`src/rtl/mcu_pkg.sv`:
```
`default_nettype none
// ============================================================================
// Module   : mcu_pkg
// Purpose  : Shared widths, opcode patterns and control-flow decode for the
//            14-bit MCU core.
// Revision : 1.0 - initial release
// ============================================================================
package mcu_pkg;

  localparam int ADDR_W  = 11;
  localparam int INSTR_W = 14;

  localparam logic [INSTR_W-1:0] OP_JMP_MASK   = 14'h3800;
  localparam logic [INSTR_W-1:0] OP_GOTO       = 14'h2800;
  localparam logic [INSTR_W-1:0] OP_CALL       = 14'h2000;
  localparam logic [INSTR_W-1:0] OP_RETURN     = 14'h0008;
  localparam logic [INSTR_W-1:0] OP_RETFIE     = 14'h0009;
  localparam logic [INSTR_W-1:0] OP_RETLW_MASK = 14'h3C00;
  localparam logic [INSTR_W-1:0] OP_RETLW      = 14'h3400;

  typedef enum logic [1:0] {
    FLOW_SEQ  = 2'd0,
    FLOW_JUMP = 2'd1,
    FLOW_CALL = 2'd2,
    FLOW_RET  = 2'd3
  } flow_t;

  function automatic flow_t decode_flow(input logic [INSTR_W-1:0] word);
    flow_t f;
    f = FLOW_SEQ;
    if ((word & OP_JMP_MASK) == OP_GOTO)
      f = FLOW_JUMP;
    else if ((word & OP_JMP_MASK) == OP_CALL)
      f = FLOW_CALL;
    else if (word == OP_RETURN || word == OP_RETFIE ||
             (word & OP_RETLW_MASK) == OP_RETLW)
      f = FLOW_RET;
    return f;
  endfunction

endpackage
`default_nettype wire

```
`src/rtl/pic_return_stack.sv`:
```
`default_nettype none
// ============================================================================
// Module   : pic_return_stack
// Purpose  : Circular return-address stack with saturating depth and
//            registered overflow/underflow pulses.
// Revision : 1.0 - initial release
// ============================================================================
module pic_return_stack #(
  parameter int STACK_DEPTH = 8,
  parameter int ADDR_W      = 11
) (
  input  logic              clk,
  input  logic              reset,
  input  logic              hold,
  input  logic              push,
  input  logic              pop,
  input  logic [ADDR_W-1:0] push_data,
  output logic [ADDR_W-1:0] pop_data,
  output logic              ovf,
  output logic              unf
);

  localparam int PTR_W   = (STACK_DEPTH > 1) ? $clog2(STACK_DEPTH) : 1;
  localparam int DEPTH_W = $clog2(STACK_DEPTH + 1);
  localparam logic [DEPTH_W-1:0] C_FULL = DEPTH_W'(STACK_DEPTH);

  logic [ADDR_W-1:0]  r_mem [STACK_DEPTH];
  logic [PTR_W-1:0]   r_ptr;
  logic [PTR_W-1:0]   w_ptr_dec;
  logic [DEPTH_W-1:0] r_depth;
  logic               r_ovf;
  logic               r_unf;
  logic               w_full;
  logic               w_empty;
  logic               w_push;
  logic               w_pop;

  assign w_ptr_dec = r_ptr - PTR_W'(1);
  assign w_full    = (r_depth == C_FULL);
  assign w_empty   = (r_depth == '0);
  assign w_push    = push && !hold;
  assign w_pop     = pop && !hold && !push;
  assign pop_data  = r_mem[w_ptr_dec];
  assign ovf       = r_ovf;
  assign unf       = r_unf;

  // Entries are deliberately left unreset; only pointer and depth matter.
  always_ff @(posedge clk) begin
    if (!reset && w_push)
      r_mem[r_ptr] <= push_data;
  end

  always_ff @(posedge clk) begin
    if (reset) begin
      r_ptr   <= '0;
      r_depth <= '0;
      r_ovf   <= 1'b0;
      r_unf   <= 1'b0;
    end else if (!hold) begin
      r_ovf <= w_push && w_full;
      r_unf <= w_pop && w_empty;
      if (w_push) begin
        r_ptr <= r_ptr + PTR_W'(1);
        if (!w_full)
          r_depth <= r_depth + DEPTH_W'(1);
      end else if (w_pop) begin
        r_ptr <= w_ptr_dec;
        if (!w_empty)
          r_depth <= r_depth - DEPTH_W'(1);
      end
    end
  end

endmodule
`default_nettype wire

```
`src/rtl/pic_fetch_unit.sv`:
```
`default_nettype none
// ============================================================================
// Module   : pic_fetch_unit
// Purpose  : Instruction fetch front end: PC, instruction register and local
//            resolution of GOTO/CALL/RETURN/RETLW/RETFIE.
// Revision : 1.0 - initial release
// ============================================================================
module pic_fetch_unit #(
  parameter int                ADDR_W       = mcu_pkg::ADDR_W,
  parameter int                INSTR_W      = mcu_pkg::INSTR_W,
  parameter int                STACK_DEPTH  = 8,
  parameter logic [ADDR_W-1:0] RESET_VECTOR = '0
) (
  input  logic               clk,
  input  logic               reset,
  output logic [ADDR_W-1:0]  rom_addr_out,
  input  logic [INSTR_W-1:0] rom_data_in,
  input  logic               stall,
  input  logic               skip_req,
  input  logic               pc_load,
  input  logic [ADDR_W-1:0]  pc_load_addr,
  output logic [INSTR_W-1:0] ir_out,
  output logic               ir_valid,
  output logic [ADDR_W-1:0]  ir_pc,
  output logic               stk_ovf,
  output logic               stk_unf
);

  import mcu_pkg::*;

  logic [ADDR_W-1:0]  r_pc;
  logic [INSTR_W-1:0] r_ir;
  logic               r_ir_valid;
  logic [ADDR_W-1:0]  r_ir_pc;
  logic [ADDR_W-1:0]  w_pc_inc;
  logic [ADDR_W-1:0]  w_pc_next;
  logic [ADDR_W-1:0]  w_pop_data;
  flow_t              w_flow;
  logic               w_decode;
  logic               w_push;
  logic               w_pop;
  logic               w_hold;

  assign rom_addr_out = r_pc;
  assign ir_out       = r_ir;
  assign ir_valid     = r_ir_valid;
  assign ir_pc        = r_ir_pc;

  assign w_pc_inc = r_pc + ADDR_W'(1);
  assign w_flow   = decode_flow(rom_data_in);
  // Only a word that reaches decode may touch the stack.
  assign w_decode = !pc_load && !stall && !skip_req;
  assign w_push   = w_decode && (w_flow == FLOW_CALL);
  assign w_pop    = w_decode && (w_flow == FLOW_RET);
  assign w_hold   = stall && !pc_load;

  always_comb begin
    w_pc_next = w_pc_inc;
    case (w_flow)
      FLOW_JUMP, FLOW_CALL: w_pc_next = rom_data_in[ADDR_W-1:0];
      FLOW_RET:             w_pc_next = w_pop_data;
      default:              w_pc_next = w_pc_inc;
    endcase
  end

  always_ff @(posedge clk) begin
    if (reset) begin
      r_pc       <= RESET_VECTOR;
      r_ir       <= '0;
      r_ir_valid <= 1'b0;
      r_ir_pc    <= '0;
    end else if (pc_load) begin
      r_pc       <= pc_load_addr;
      r_ir_valid <= 1'b0;
    end else if (!stall) begin
      r_ir    <= rom_data_in;
      r_ir_pc <= r_pc;
      if (skip_req) begin
        r_ir_valid <= 1'b0;
        r_pc       <= w_pc_inc;
      end else begin
        r_ir_valid <= 1'b1;
        r_pc       <= w_pc_next;
      end
    end
  end

  pic_return_stack #(
    .STACK_DEPTH (STACK_DEPTH),
    .ADDR_W      (ADDR_W)
  ) u_stack (
    .clk       (clk),
    .reset     (reset),
    .hold      (w_hold),
    .push      (w_push),
    .pop       (w_pop),
    .push_data (w_pc_inc),
    .pop_data  (w_pop_data),
    .ovf       (stk_ovf),
    .unf       (stk_unf)
  );

endmodule
`default_nettype wire

```
`config.mk`:
```
export PLATFORM = ihp-sg13g2
export DESIGN_NAME = pic_fetch_unit
export DESIGN_NICKNAME = d
export VERILOG_FILES = /design/src/rtl/mcu_pkg.sv /design/src/rtl/pic_return_stack.sv /design/src/rtl/pic_fetch_unit.sv
export SDC_FILE = /design/constraint.sdc
export NUM_CORES = 1
export LEC_CHECK = 0
export BUFFER_PORTS_ARGS = -buffer_cell sg13g2_buf_1
export CAP_MARGIN = 25
export CORE_MARGIN = 20
export CORE_UTILIZATION = 50
export CTS_BUF_LIST = sg13g2_buf_16
export DETAILED_ROUTE_END_ITERATION = 6
export PLACE_DENSITY_LB_ADDON = 0.12
export SLEW_MARGIN = 10
export SYNTH_ARGS = -nofsm -noshare
export SYNTH_HDL_FRONTEND = slang
export SYNTH_SLANG_ARGS = --single-unit
```
`constraint.sdc`:
```
create_clock -name clk -period 1.2 [get_ports clk]
set_input_delay 0.06 -clock clk [delete_from_list [all_inputs] [get_ports clk]]
set_output_delay 0.06 -clock clk [all_outputs]
set_load 0.02 [all_outputs]
```
==> results.yml, run 1 <==
status:
  status: "finished with violations"
  violations: "fanout limit, setup timing"
detailed_routing:
  drc: 0
  wirelength_mm: 25.1
  viasPerCell: 5.82
  firstDrtPassIters: 5
  dr_total_vias: 5865
  drt_iter0_drc: 332
  wl_per_cell_microns: 25.0
  ant_nets: 0
sta:
  hold_slack_ps: 22.8
  setup_slack_ps: -19.7
  skew_ps: 4.93
  slew_viol_final: 0
  rsz0062_at_grt: "true"
  tightest_slew_ps: 253
  setup_viol: 1
  maxSlewHeadroom_pct: 89.9
  drv_fanout: 1
  max_clock_freq_ghz: 0.820
  hold_violations: 0
  period_share_pct: 102
  min_period_ps: 1220
floorplan:
  die_w_microns: 197
  num_io_pins: 69
  placementRows: 40
  core_sq_um: 23700
  taps: 0
  start_util_pct: 52.0
  dieHeight_microns: 197
  die_area_sq_um: 38800
yosys:
  ys_top_cells_by_count: "nand2_1, dfrbpq_1, o21ai_1"
  yosysSeqAreaShare_pct: 53.4
  synth_top_area_share_pct: 53.4
  syn_area_per_cell_sq_um: 18.3
  yosys_warnings: 1
  synth_top_area_cell: "dfrbpq_1"
  syn_area_sq_um: 12300
  netlist_instances: 674
  ys.flop_type: "dfrbpq_1"
  ys_ff_latch: 134
  synth.distinct_cells: 31
  synth_most_common_cell: "nand2_1"
  ys_top_cells_by_area: "dfrbpq_1, nand2_1, o21ai_1"
grt:
  grt_util_all_layers_pct: 8.66
  antenna_found_initial: 0
  grt_pass1_vias: 5836
  overflow: 0
  grt_pass1_wl_mm: 39.4
  grt_max_degree: 17
flow_run:
  cap_violations: 0
critical_path:
  worst-path-buf-inv: 2
  critPathSlowestCell: "mux4_1"
  path_max_fanout: 8
  worstPathCellList: "buf_8, buf_8, mux4_1, mux2_1, a221oi_1, a221oi_1"
  cp-end-kind: "flip-flop"
  crit_type: "flip-flop to flip-flop"
  crit_family: "multiplexers"
  worstPathArrival_ps: 1370
  cp.required_ps: 1350
  slowest_delay_ps: 230
  critPathLaunchType: "flip-flop"
finish:
  area_delta_synth_final_pct: 37.0
  antenna_cells: 0
  fin_nets: 1029
  finalInstanceArea_sq_um: 16900
  layout-drive-gt1-share_pct: 12.7
  final_util_pct: 71.2
pwr:
  combPwrFrac_pct: 3.9
  netSwitchingFraction_pct: 16.0
  clockPowerShare_pct: 53.7
  power_switching_w: 0.00235
  ir_worst_vdd_uv: 19100
  power.density_nw_per_um2: 871
  p_seq_share_pct: 42.4
  intPower_w: 0.0123
  power.leakage_nw: 563
clock_tree:
  clk_pin_slew_ps: 20
  htree_levels: 5
  cts_tree: "built"
  clock_tree.buffer_depth: 3
  cts_num_sinks: 134
  numCtsBuffers: 49
  root_buffer: "buf_16"
  clock_latency_ps: 280
placement:
  place_congestion: 0.545
  place_hpwl_mm: 19.0
  placed_area_sq_um: 14300
  dp_worst_setup_slack_ps: -93.9
  io_buffers: 68
hold_path:
  min_path_type: "input pin to flip-flop"
==> through the flow <==
step | setup TNS (ps) | power [W] | std cells
after floorplan | -51.3 | 0.00659 | 807
after global placement | -254 | 0.00677 | 932
after detailed placement | -1530 | 0.00678 | 932
after CTS | -92.6 | 0.0147 | 1003
after global routing | -1450 | 0.0150 | 1007
final | -19.7 | 0.0147 | 1007
==> cell usage in the layout (no fill, tap or decap), drive strengths merged, types with 6 or more instances in the layout <==
cell         count
a21o             6
a21oi           50
a221oi           9
and2             7
buf            251
dfrbpq         134
dlygate4sd3      9
inv             28
mux2            14
mux4            22
nand2          139
nand2b           7
nand3           16
nand4           10
nor2            26
nor3            10
o21ai           99
tiehi          134
xnor2            7
xor2             6
==> power groups by stage <==
stage	Clock [W]	Sequential (W)	Combinational [W]
finish	0.00788	0.00622	0.000575
floorplan	0	0.00629	0.000294
detailed placement	0	0.00626	0.000523
global placement	0	0.00626	0.000513
global route	0.00814	0.00623	0.000632
CTS	0.00793	0.00622	0.000554
==> worst min-delay path, stage by stage <==
cell and delay [ps]:
buf_1 60, a21oi_1 100, nor3_1 50
==> cells by family after synthesis <==
kind of cell / count (synthesis) / synth area share [%]
other: 1 / 0.0590
muxes: 36 / 8.88
AOI/OAI and AO/OA: 168 / 13.5
and+or+nand+nor: 234 / 15.6
xor gates and xnor gates: 13 / 1.53
DFF: 134 / 53.4
buffers and inverters: 88 / 7.08
==> routing by layer <==
metal	part of all wire [%]	GRT usage, %	wire [microns]
Metal2	54	22.8	13600
Metal3	43	12.9	10700
Metal4	3.5	0.0801	881
Metal5	0	0	0
==> path summary, 6_finish.rpt <==
path	cells past startpoint	startpoint	slack, ps	endpoint
setup / recovery	6	u_stack.r_ptr[0]	-20	rom_addr_out[10]
hold / removal	3	pc_load_addr[9]	20	rom_addr_out[9]
setup reg to reg	6	u_stack.r_ptr[0]	-20	rom_addr_out[10]
hold reg to reg	2	u_stack.r_mem[6][7]	280	u_stack.r_mem[6][7]
==> timing repair <==
action,CTS,global route
setup endpoints to repair,21,48
endpoints found under the hold margin,9,0
pin swaps,6,19
resized for setup,9,14
hold buffers,9,0
setup buffers,3,4
==> registers in the layout, indices dropped and copies added, names as in the netlist <==
name	count
u_stack.unf	1
u_stack.r_depth	4
ir_pc	11
u_stack.ovf	1
u_stack.r_ptr	3
u_stack.r_mem	88
rom_addr_out	11
ir_out	14
ir_valid	1
==> layout make-up <==
type / count / area [sq um]
repair buffers: 211 / 2050
clock inverters: 10 / 54.4
clock buffers: 49 / 2220
fillers: 1038 / 6810
tie cells: 134 / 973
flip-flops and latches: 134 / 6580
inverters: 18 / 99.8
multi-input cells: 451 / 4870
No activity file was read; power rests on OpenSTA's default activity.
==> run 2: changes to the inputs <==
--- a/config.mk
+++ b/config.mk
@@ -11,7 +11,7 @@
 export CORE_UTILIZATION = 50
 export CTS_BUF_LIST = sg13g2_buf_16
 export DETAILED_ROUTE_END_ITERATION = 6
-export PLACE_DENSITY_LB_ADDON = 0.12
+export PLACE_DENSITY_LB_ADDON = 0.1
 export SLEW_MARGIN = 10
 export SYNTH_ARGS = -nofsm -noshare
 export SYNTH_HDL_FRONTEND = slang
==> results.yml, run 2 (synthesis gave the netlist of run 1 again) <==
detailed_routing:
  dr_wl_metal3_mm: 11.0
  ant_nets: 0
  wl_metal2_mm: 13.3
  wl_per_cell_microns: 24.8
  firstDrtPassIters: 4
  viasPerCell: 5.65
  dr_total_vias: 5704
  drt_iter0_drc: 329
  metal4_length_microns: 772
  drc: 0
  wirelength_mm: 25.0
hold_path:
  min_to: "ir_out[5]"
  hold_depth: 4
  hold_start: "rom_data_in[5]"
  min_path_type: "input pin to flip-flop"
sta:
  skew_ps: 17.2
  setup_viol: 2
  hold_violations: 0
  drv_fanout: 1
  max_clock_freq_ghz: 0.808
  setup_slack_ps: -37.4
  hold_slack_ps: 61.4
  slew_viol_final: 0
  period_share_pct: 103
  maxSlewHeadroom_pct: 91.3
  rsz0062_at_grt: "true"
  min_period_ps: 1240
  tightest_slew_ps: 218
finish:
  final_cell_mix: "buf_1, nand2_1, tiehi"
  area_delta_synth_final_pct: 37.5
  antenna_cells: 0
  fin_nets: 1035
  final_common_cell: "buf_1"
  finalInstanceArea_sq_um: 16900
  nFillCells: 1048
  top_register: "u_stack.r_mem"
  layout-drive-gt1-share_pct: 13.1
  largest_reg_flops: 88
clock_tree:
  numCtsBuffers: 49
  cts_tree: "built"
  clock_latency_ps: 290
  htree_levels: 5
  cts_num_sinks: 134
  clock_tree.buffer_depth: 3
  root_buffer: "buf_16"
  clk_pin_slew_ps: 20
grt:
  grt_util_all_layers_pct: 8.78
  overflow: 0
  grt_pass1_wl_mm: 39.5
  antenna_found_initial: 0
  grt_pass1_vias: 5926
  grt_max_degree: 17
critical_path:
  cp.required_ps: 1360
  reg2regPathDepth: 6
  rrSetupSlack_ps: -40
  regToRegEndpoint: "rom_addr_out[10]"
  path_max_fanout: 8
  cp-end-kind: "flip-flop"
  crit_type: "flip-flop to flip-flop"
  critPathLaunchType: "flip-flop"
  worstPathArrival_ps: 1390
  r2r_start: "u_stack.r_ptr[1]"
floorplan:
  placementRows: 40
  die_area_sq_um: 38800
  dieHeight_microns: 197
  die_w_microns: 197
  core_sq_um: 23700
  start_util_pct: 52.0
  taps: 0
  num_io_pins: 69
status:
  violations: "fanout limit, setup timing"
  status: "finished with violations"
pwr:
  power.density_nw_per_um2: 869
  power.leakage_nw: 558
  ir_worst_vdd_uv: 24000
placement:
  io_buffers: 68
  place_hpwl_mm: 18.9
  place_congestion: 0.532
  placed_area_sq_um: 14300
flow_run:
  cap_violations: 0
## run 2: changes by cell type in the layout (fill, tap and decap cells not counted), moves of 2 or more
cell	change
dlygate4sd3_1	+2
buf_2	+4
buf_8	-2
inv_1	-2
## run 2: power by group
part           internal, W  switching, W
clock              0.00592       0.00198
combinational     0.000213      0.000362
sequential         0.00619     0.0000318
total               0.0123       0.00237
## run 2: per-layer routing
metal,vias up,part of all wire (%),track usage [%]
Metal5,-,0.032,0
Metal4,2,3.1,0.160
Metal3,122,44,13.9
Metal2,2586,53,22.0
Metal1,2994,-,-
## run 2: critical path: stages, from the launching register on
cell	delay (ps)
dfrbpq_2	220
buf_8	110
buf_1	110
mux4_1	230
mux2_1	150
a221oi_1	180
a221oi_1	110
## run 2: worst max path at each step
stage / startpoint / end / slack [ps] / cells after the start
4_1_cts: u_stack.r_ptr[1] / rom_addr_out[1] / -10 / 7
3_5_place_dp: u_stack.r_ptr[1] / rom_addr_out[3] / -100 / 6
3_3_place_gp: u_stack.r_ptr[1] / rom_addr_out[6] / -60 / 7
6_report: u_stack.r_ptr[1] / rom_addr_out[10] / -40 / 6
2_1_floorplan: rom_addr_out[4] / rom_addr_out[10] / -50 / 8
5_1_grt: rom_addr_out[6] / rom_addr_out[9] / -80 / 7
## run 2: metrics by stage
stage	setup TNS, ps	worst slack (ps)	power, W	std cells	util [%]
finish	-52.7	-37.4	0.0147	1010	71.5
detailed placement	-2390	-95.6	0.00678	933	60.5
global route	-835	-80.4	0.0150	1010	71.5
global placement	-1140	-60.5	0.00678	933	60.5
CTS	-13.3	-13.0	0.0147	1002	71.0
floorplan	-51.3	-51.3	0.00659	807	-
## run 2: what timing repair did
action,4_1_cts,5_1_grt
hold buffers,11,0
gates resized for setup,8,14
pin swaps,8,21
hold endpoints to repair,11,0
setup buffers,2,9
endpoints found under the setup margin,31,62
## run 2: layout make-up
cell class / instances / area (sq um) / share of cell area, %
clock buffer: 49 / 2220 / 13.1
clock inverter: 7 / 38.1 / 0.225
inverter: 18 / 98.0 / 0.579
multi-input combinational: 451 / 4880 / 28.8
sequential: 134 / 6580 / 38.9
tie: 134 / 973 / 5.75
timing repair buffer: 217 / 2120 / 12.6
==> run 3: changes to the inputs <==
--- a/config.mk
+++ b/config.mk
@@ -12,6 +12,7 @@
 export CTS_BUF_LIST = sg13g2_buf_16
 export DETAILED_ROUTE_END_ITERATION = 6
 export PLACE_DENSITY_LB_ADDON = 0.1
+export SKIP_LAST_GASP = 1
 export SLEW_MARGIN = 10
 export SYNTH_ARGS = -nofsm -noshare
 export SYNTH_HDL_FRONTEND = slang
==> constraint.sdc (replaced) <==
create_clock -name clk -period 1.35 [get_ports clk]
set_input_delay 0.0675 -clock clk [delete_from_list [all_inputs] [get_ports clk]]
set_output_delay 0.0675 -clock clk [all_outputs]
set_load 0.02 [all_outputs]
==> results.yml, run 3 (synthesis gave the netlist of run 1 again) <==
critical_path:
  crit_type: "flip-flop to flip-flop"
  path_max_fanout: 8
  cp.required_ps: 1510
  cp-end-kind: "flip-flop"
  rrSetupSlack_ps: 80
  reg2regPathDepth: 7
  critPathLaunchType: "flip-flop"
  r2r_start: "rom_addr_out[5]"
  regToRegEndpoint: "u_stack.r_mem[3][10]"
  worstPathArrival_ps: 1430
detailed_routing:
  drc: 0
  dr_total_vias: 5692
  firstDrtPassIters: 4
  ant_nets: 0
  viasPerCell: 5.82
  wl_per_cell_microns: 25.7
  drt_iter0_drc: 318
  wirelength_mm: 25.2
sta:
  hold_violations: 0
  tns_ps: 0
  drv_fanout: 1
  period_share_pct: 93.8
  slew_viol_final: 0
  maxSlewHeadroom_pct: 89.5
  setup_viol: 0
  min_period_ps: 1270
  setup_slack_ps: 83.1
  hold_slack_ps: 23.7
  tightest_slew_ps: 265
  max_clock_freq_ghz: 0.789
  skew_ps: 5.87
floorplan:
  dieHeight_microns: 197
  start_util_pct: 52.0
  taps: 0
  placementRows: 40
  die_w_microns: 197
  core_sq_um: 23700
  num_io_pins: 69
  die_area_sq_um: 38800
hold_path:
  hold_start: "rom_data_in[8]"
  min_to: "ir_out[8]"
  min_path_type: "input pin to flip-flop"
  hold_depth: 3
pwr:
  power.density_nw_per_um2: 790
  netSwitchingFraction_pct: 16.2
  clockPowerShare_pct: 53.9
  combPwrFrac_pct: 3.7
  power.leakage_nw: 583
  p_seq_share_pct: 42.4
  ir_worst_vdd_uv: 15600
  intPower_w: 0.0109
  power_switching_w: 0.00212
grt:
  overflow: 0
  grt_util_all_layers_pct: 8.71
  grt_max_degree: 17
  antenna_found_initial: 0
  grt_pass1_vias: 5708
  grt_pass1_wl_mm: 39.0
placement:
  io_buffers: 68
  dp_worst_setup_slack_ps: 21.0
  place_hpwl_mm: 18.6
  place_congestion: 0.531
finish:
  area_delta_synth_final_pct: 34.3
  final_common_cell: "nand2_1"
  final_cell_mix: "nand2_1, tiehi, dfrbpq_1"
  top_register: "u_stack.r_mem"
  layout-drive-gt1-share_pct: 10.5
  antenna_cells: 0
  largest_reg_flops: 88
  fin_nets: 1004
status:
  violations: "fanout limit"
  status: "finished with violations"
flow_run:
  cap_violations: 0
clock_tree:
  numCtsBuffers: 49
  htree_levels: 5
  root_buffer: "buf_16"
  clk_pin_slew_ps: 20
  cts_num_sinks: 134
  clock_tree.buffer_depth: 3
  cts_tree: "built"
  clock_latency_ps: 290
## run 3: changes by cell type in the layout (fill, tap and decap cells not counted), moves of 2 or more
| cell | change |
|---|---|
| buf_1 | -20 |
| buf_4 | -10 |
| buf_8 | -4 |
| dfrbpq_1 | +8 |
| dfrbpq_2 | -8 |
| dlygate4sd3_1 | +5 |
| nor2_1 | +2 |
| nor2_2 | -2 |
## run 3: power by group through the flow
stage	logic [W]	clock network (W)	registers, W
after floorplan	0.000258	0	0.00559
after global placement	0.000437	0	0.00556
after detailed placement	0.000443	0	0.00556
after CTS	0.000477	0.00706	0.00553
after global routing	0.000537	0.00726	0.00553
final	0.000486	0.00703	0.00553
## run 3: layer usage
layer | track usage, % | wire length [microns] | up-vias
Metal1 | - | - | 2929
Metal2 | 21.8 | 13100 | 2607
Metal4 | 0.377 | 1030 | 0
Metal5 | 0 | 0 | -
Metal3 | 13.7 | 11100 | 156
## run 3: timing repair
item / in CTS / in global routing
endpoints found under the setup margin: 0 / 18
hold endpoints to repair: 16 / 0
gates resized for setup: 0 / 1
hold buffers: 16 / 0
setup buffers: 0 / 4
## run 3: worst max path at each step
stage | start | end | slack [ps] | cells past startpoint
floorplan | rom_addr_out[1] | rom_addr_out[10] | 40 | 8
global placement | rom_data_in[13] | u_stack.r_mem[3][1] | 70 | 8
detailed placement | rom_data_in[13] | u_stack.r_ptr[1] | 20 | 7
CTS | rom_addr_out[5] | u_stack.r_mem[3][10] | 40 | 6
global route | rom_addr_out[5] | u_stack.r_mem[0][10] | -2 | 7
finish | rom_addr_out[5] | u_stack.r_mem[3][10] | 80 | 7
## run 3: critical path, stage by stage (launching register included)
cell and delay [ps]:
dfrbpq_1 180, and4_1 210, nand4_1 150, buf_4 120, nor2_1 80, xnor2_1 120
buf_2 170, o21ai_1 100
## run 3: per-stage QoR
| stage | util (%) | cells | instance area, sq um | total power [W] |
|---|---|---|---|---|
| after floorplan | - | 807 | 13300 | 0.00585 |
| after global placement | 58.9 | 903 | 13900 | 0.00600 |
| after detailed placement | 58.9 | 903 | 13900 | 0.00600 |
| after CTS | 69.6 | 974 | 16500 | 0.0131 |
| after global routing | 69.8 | 978 | 16500 | 0.0133 |
| final | 69.8 | 978 | 16500 | 0.0130 |
## run 3: final cells by class
type	count	area, sq um
flip-flops and latches	134	6570
multi-input cells	451	4860
clock buffers	49	2220
fillers	1050	7140
inverters	18	98.0
tie cells	134	973
clock inverters	6	32.7
repair buffers	186	1770
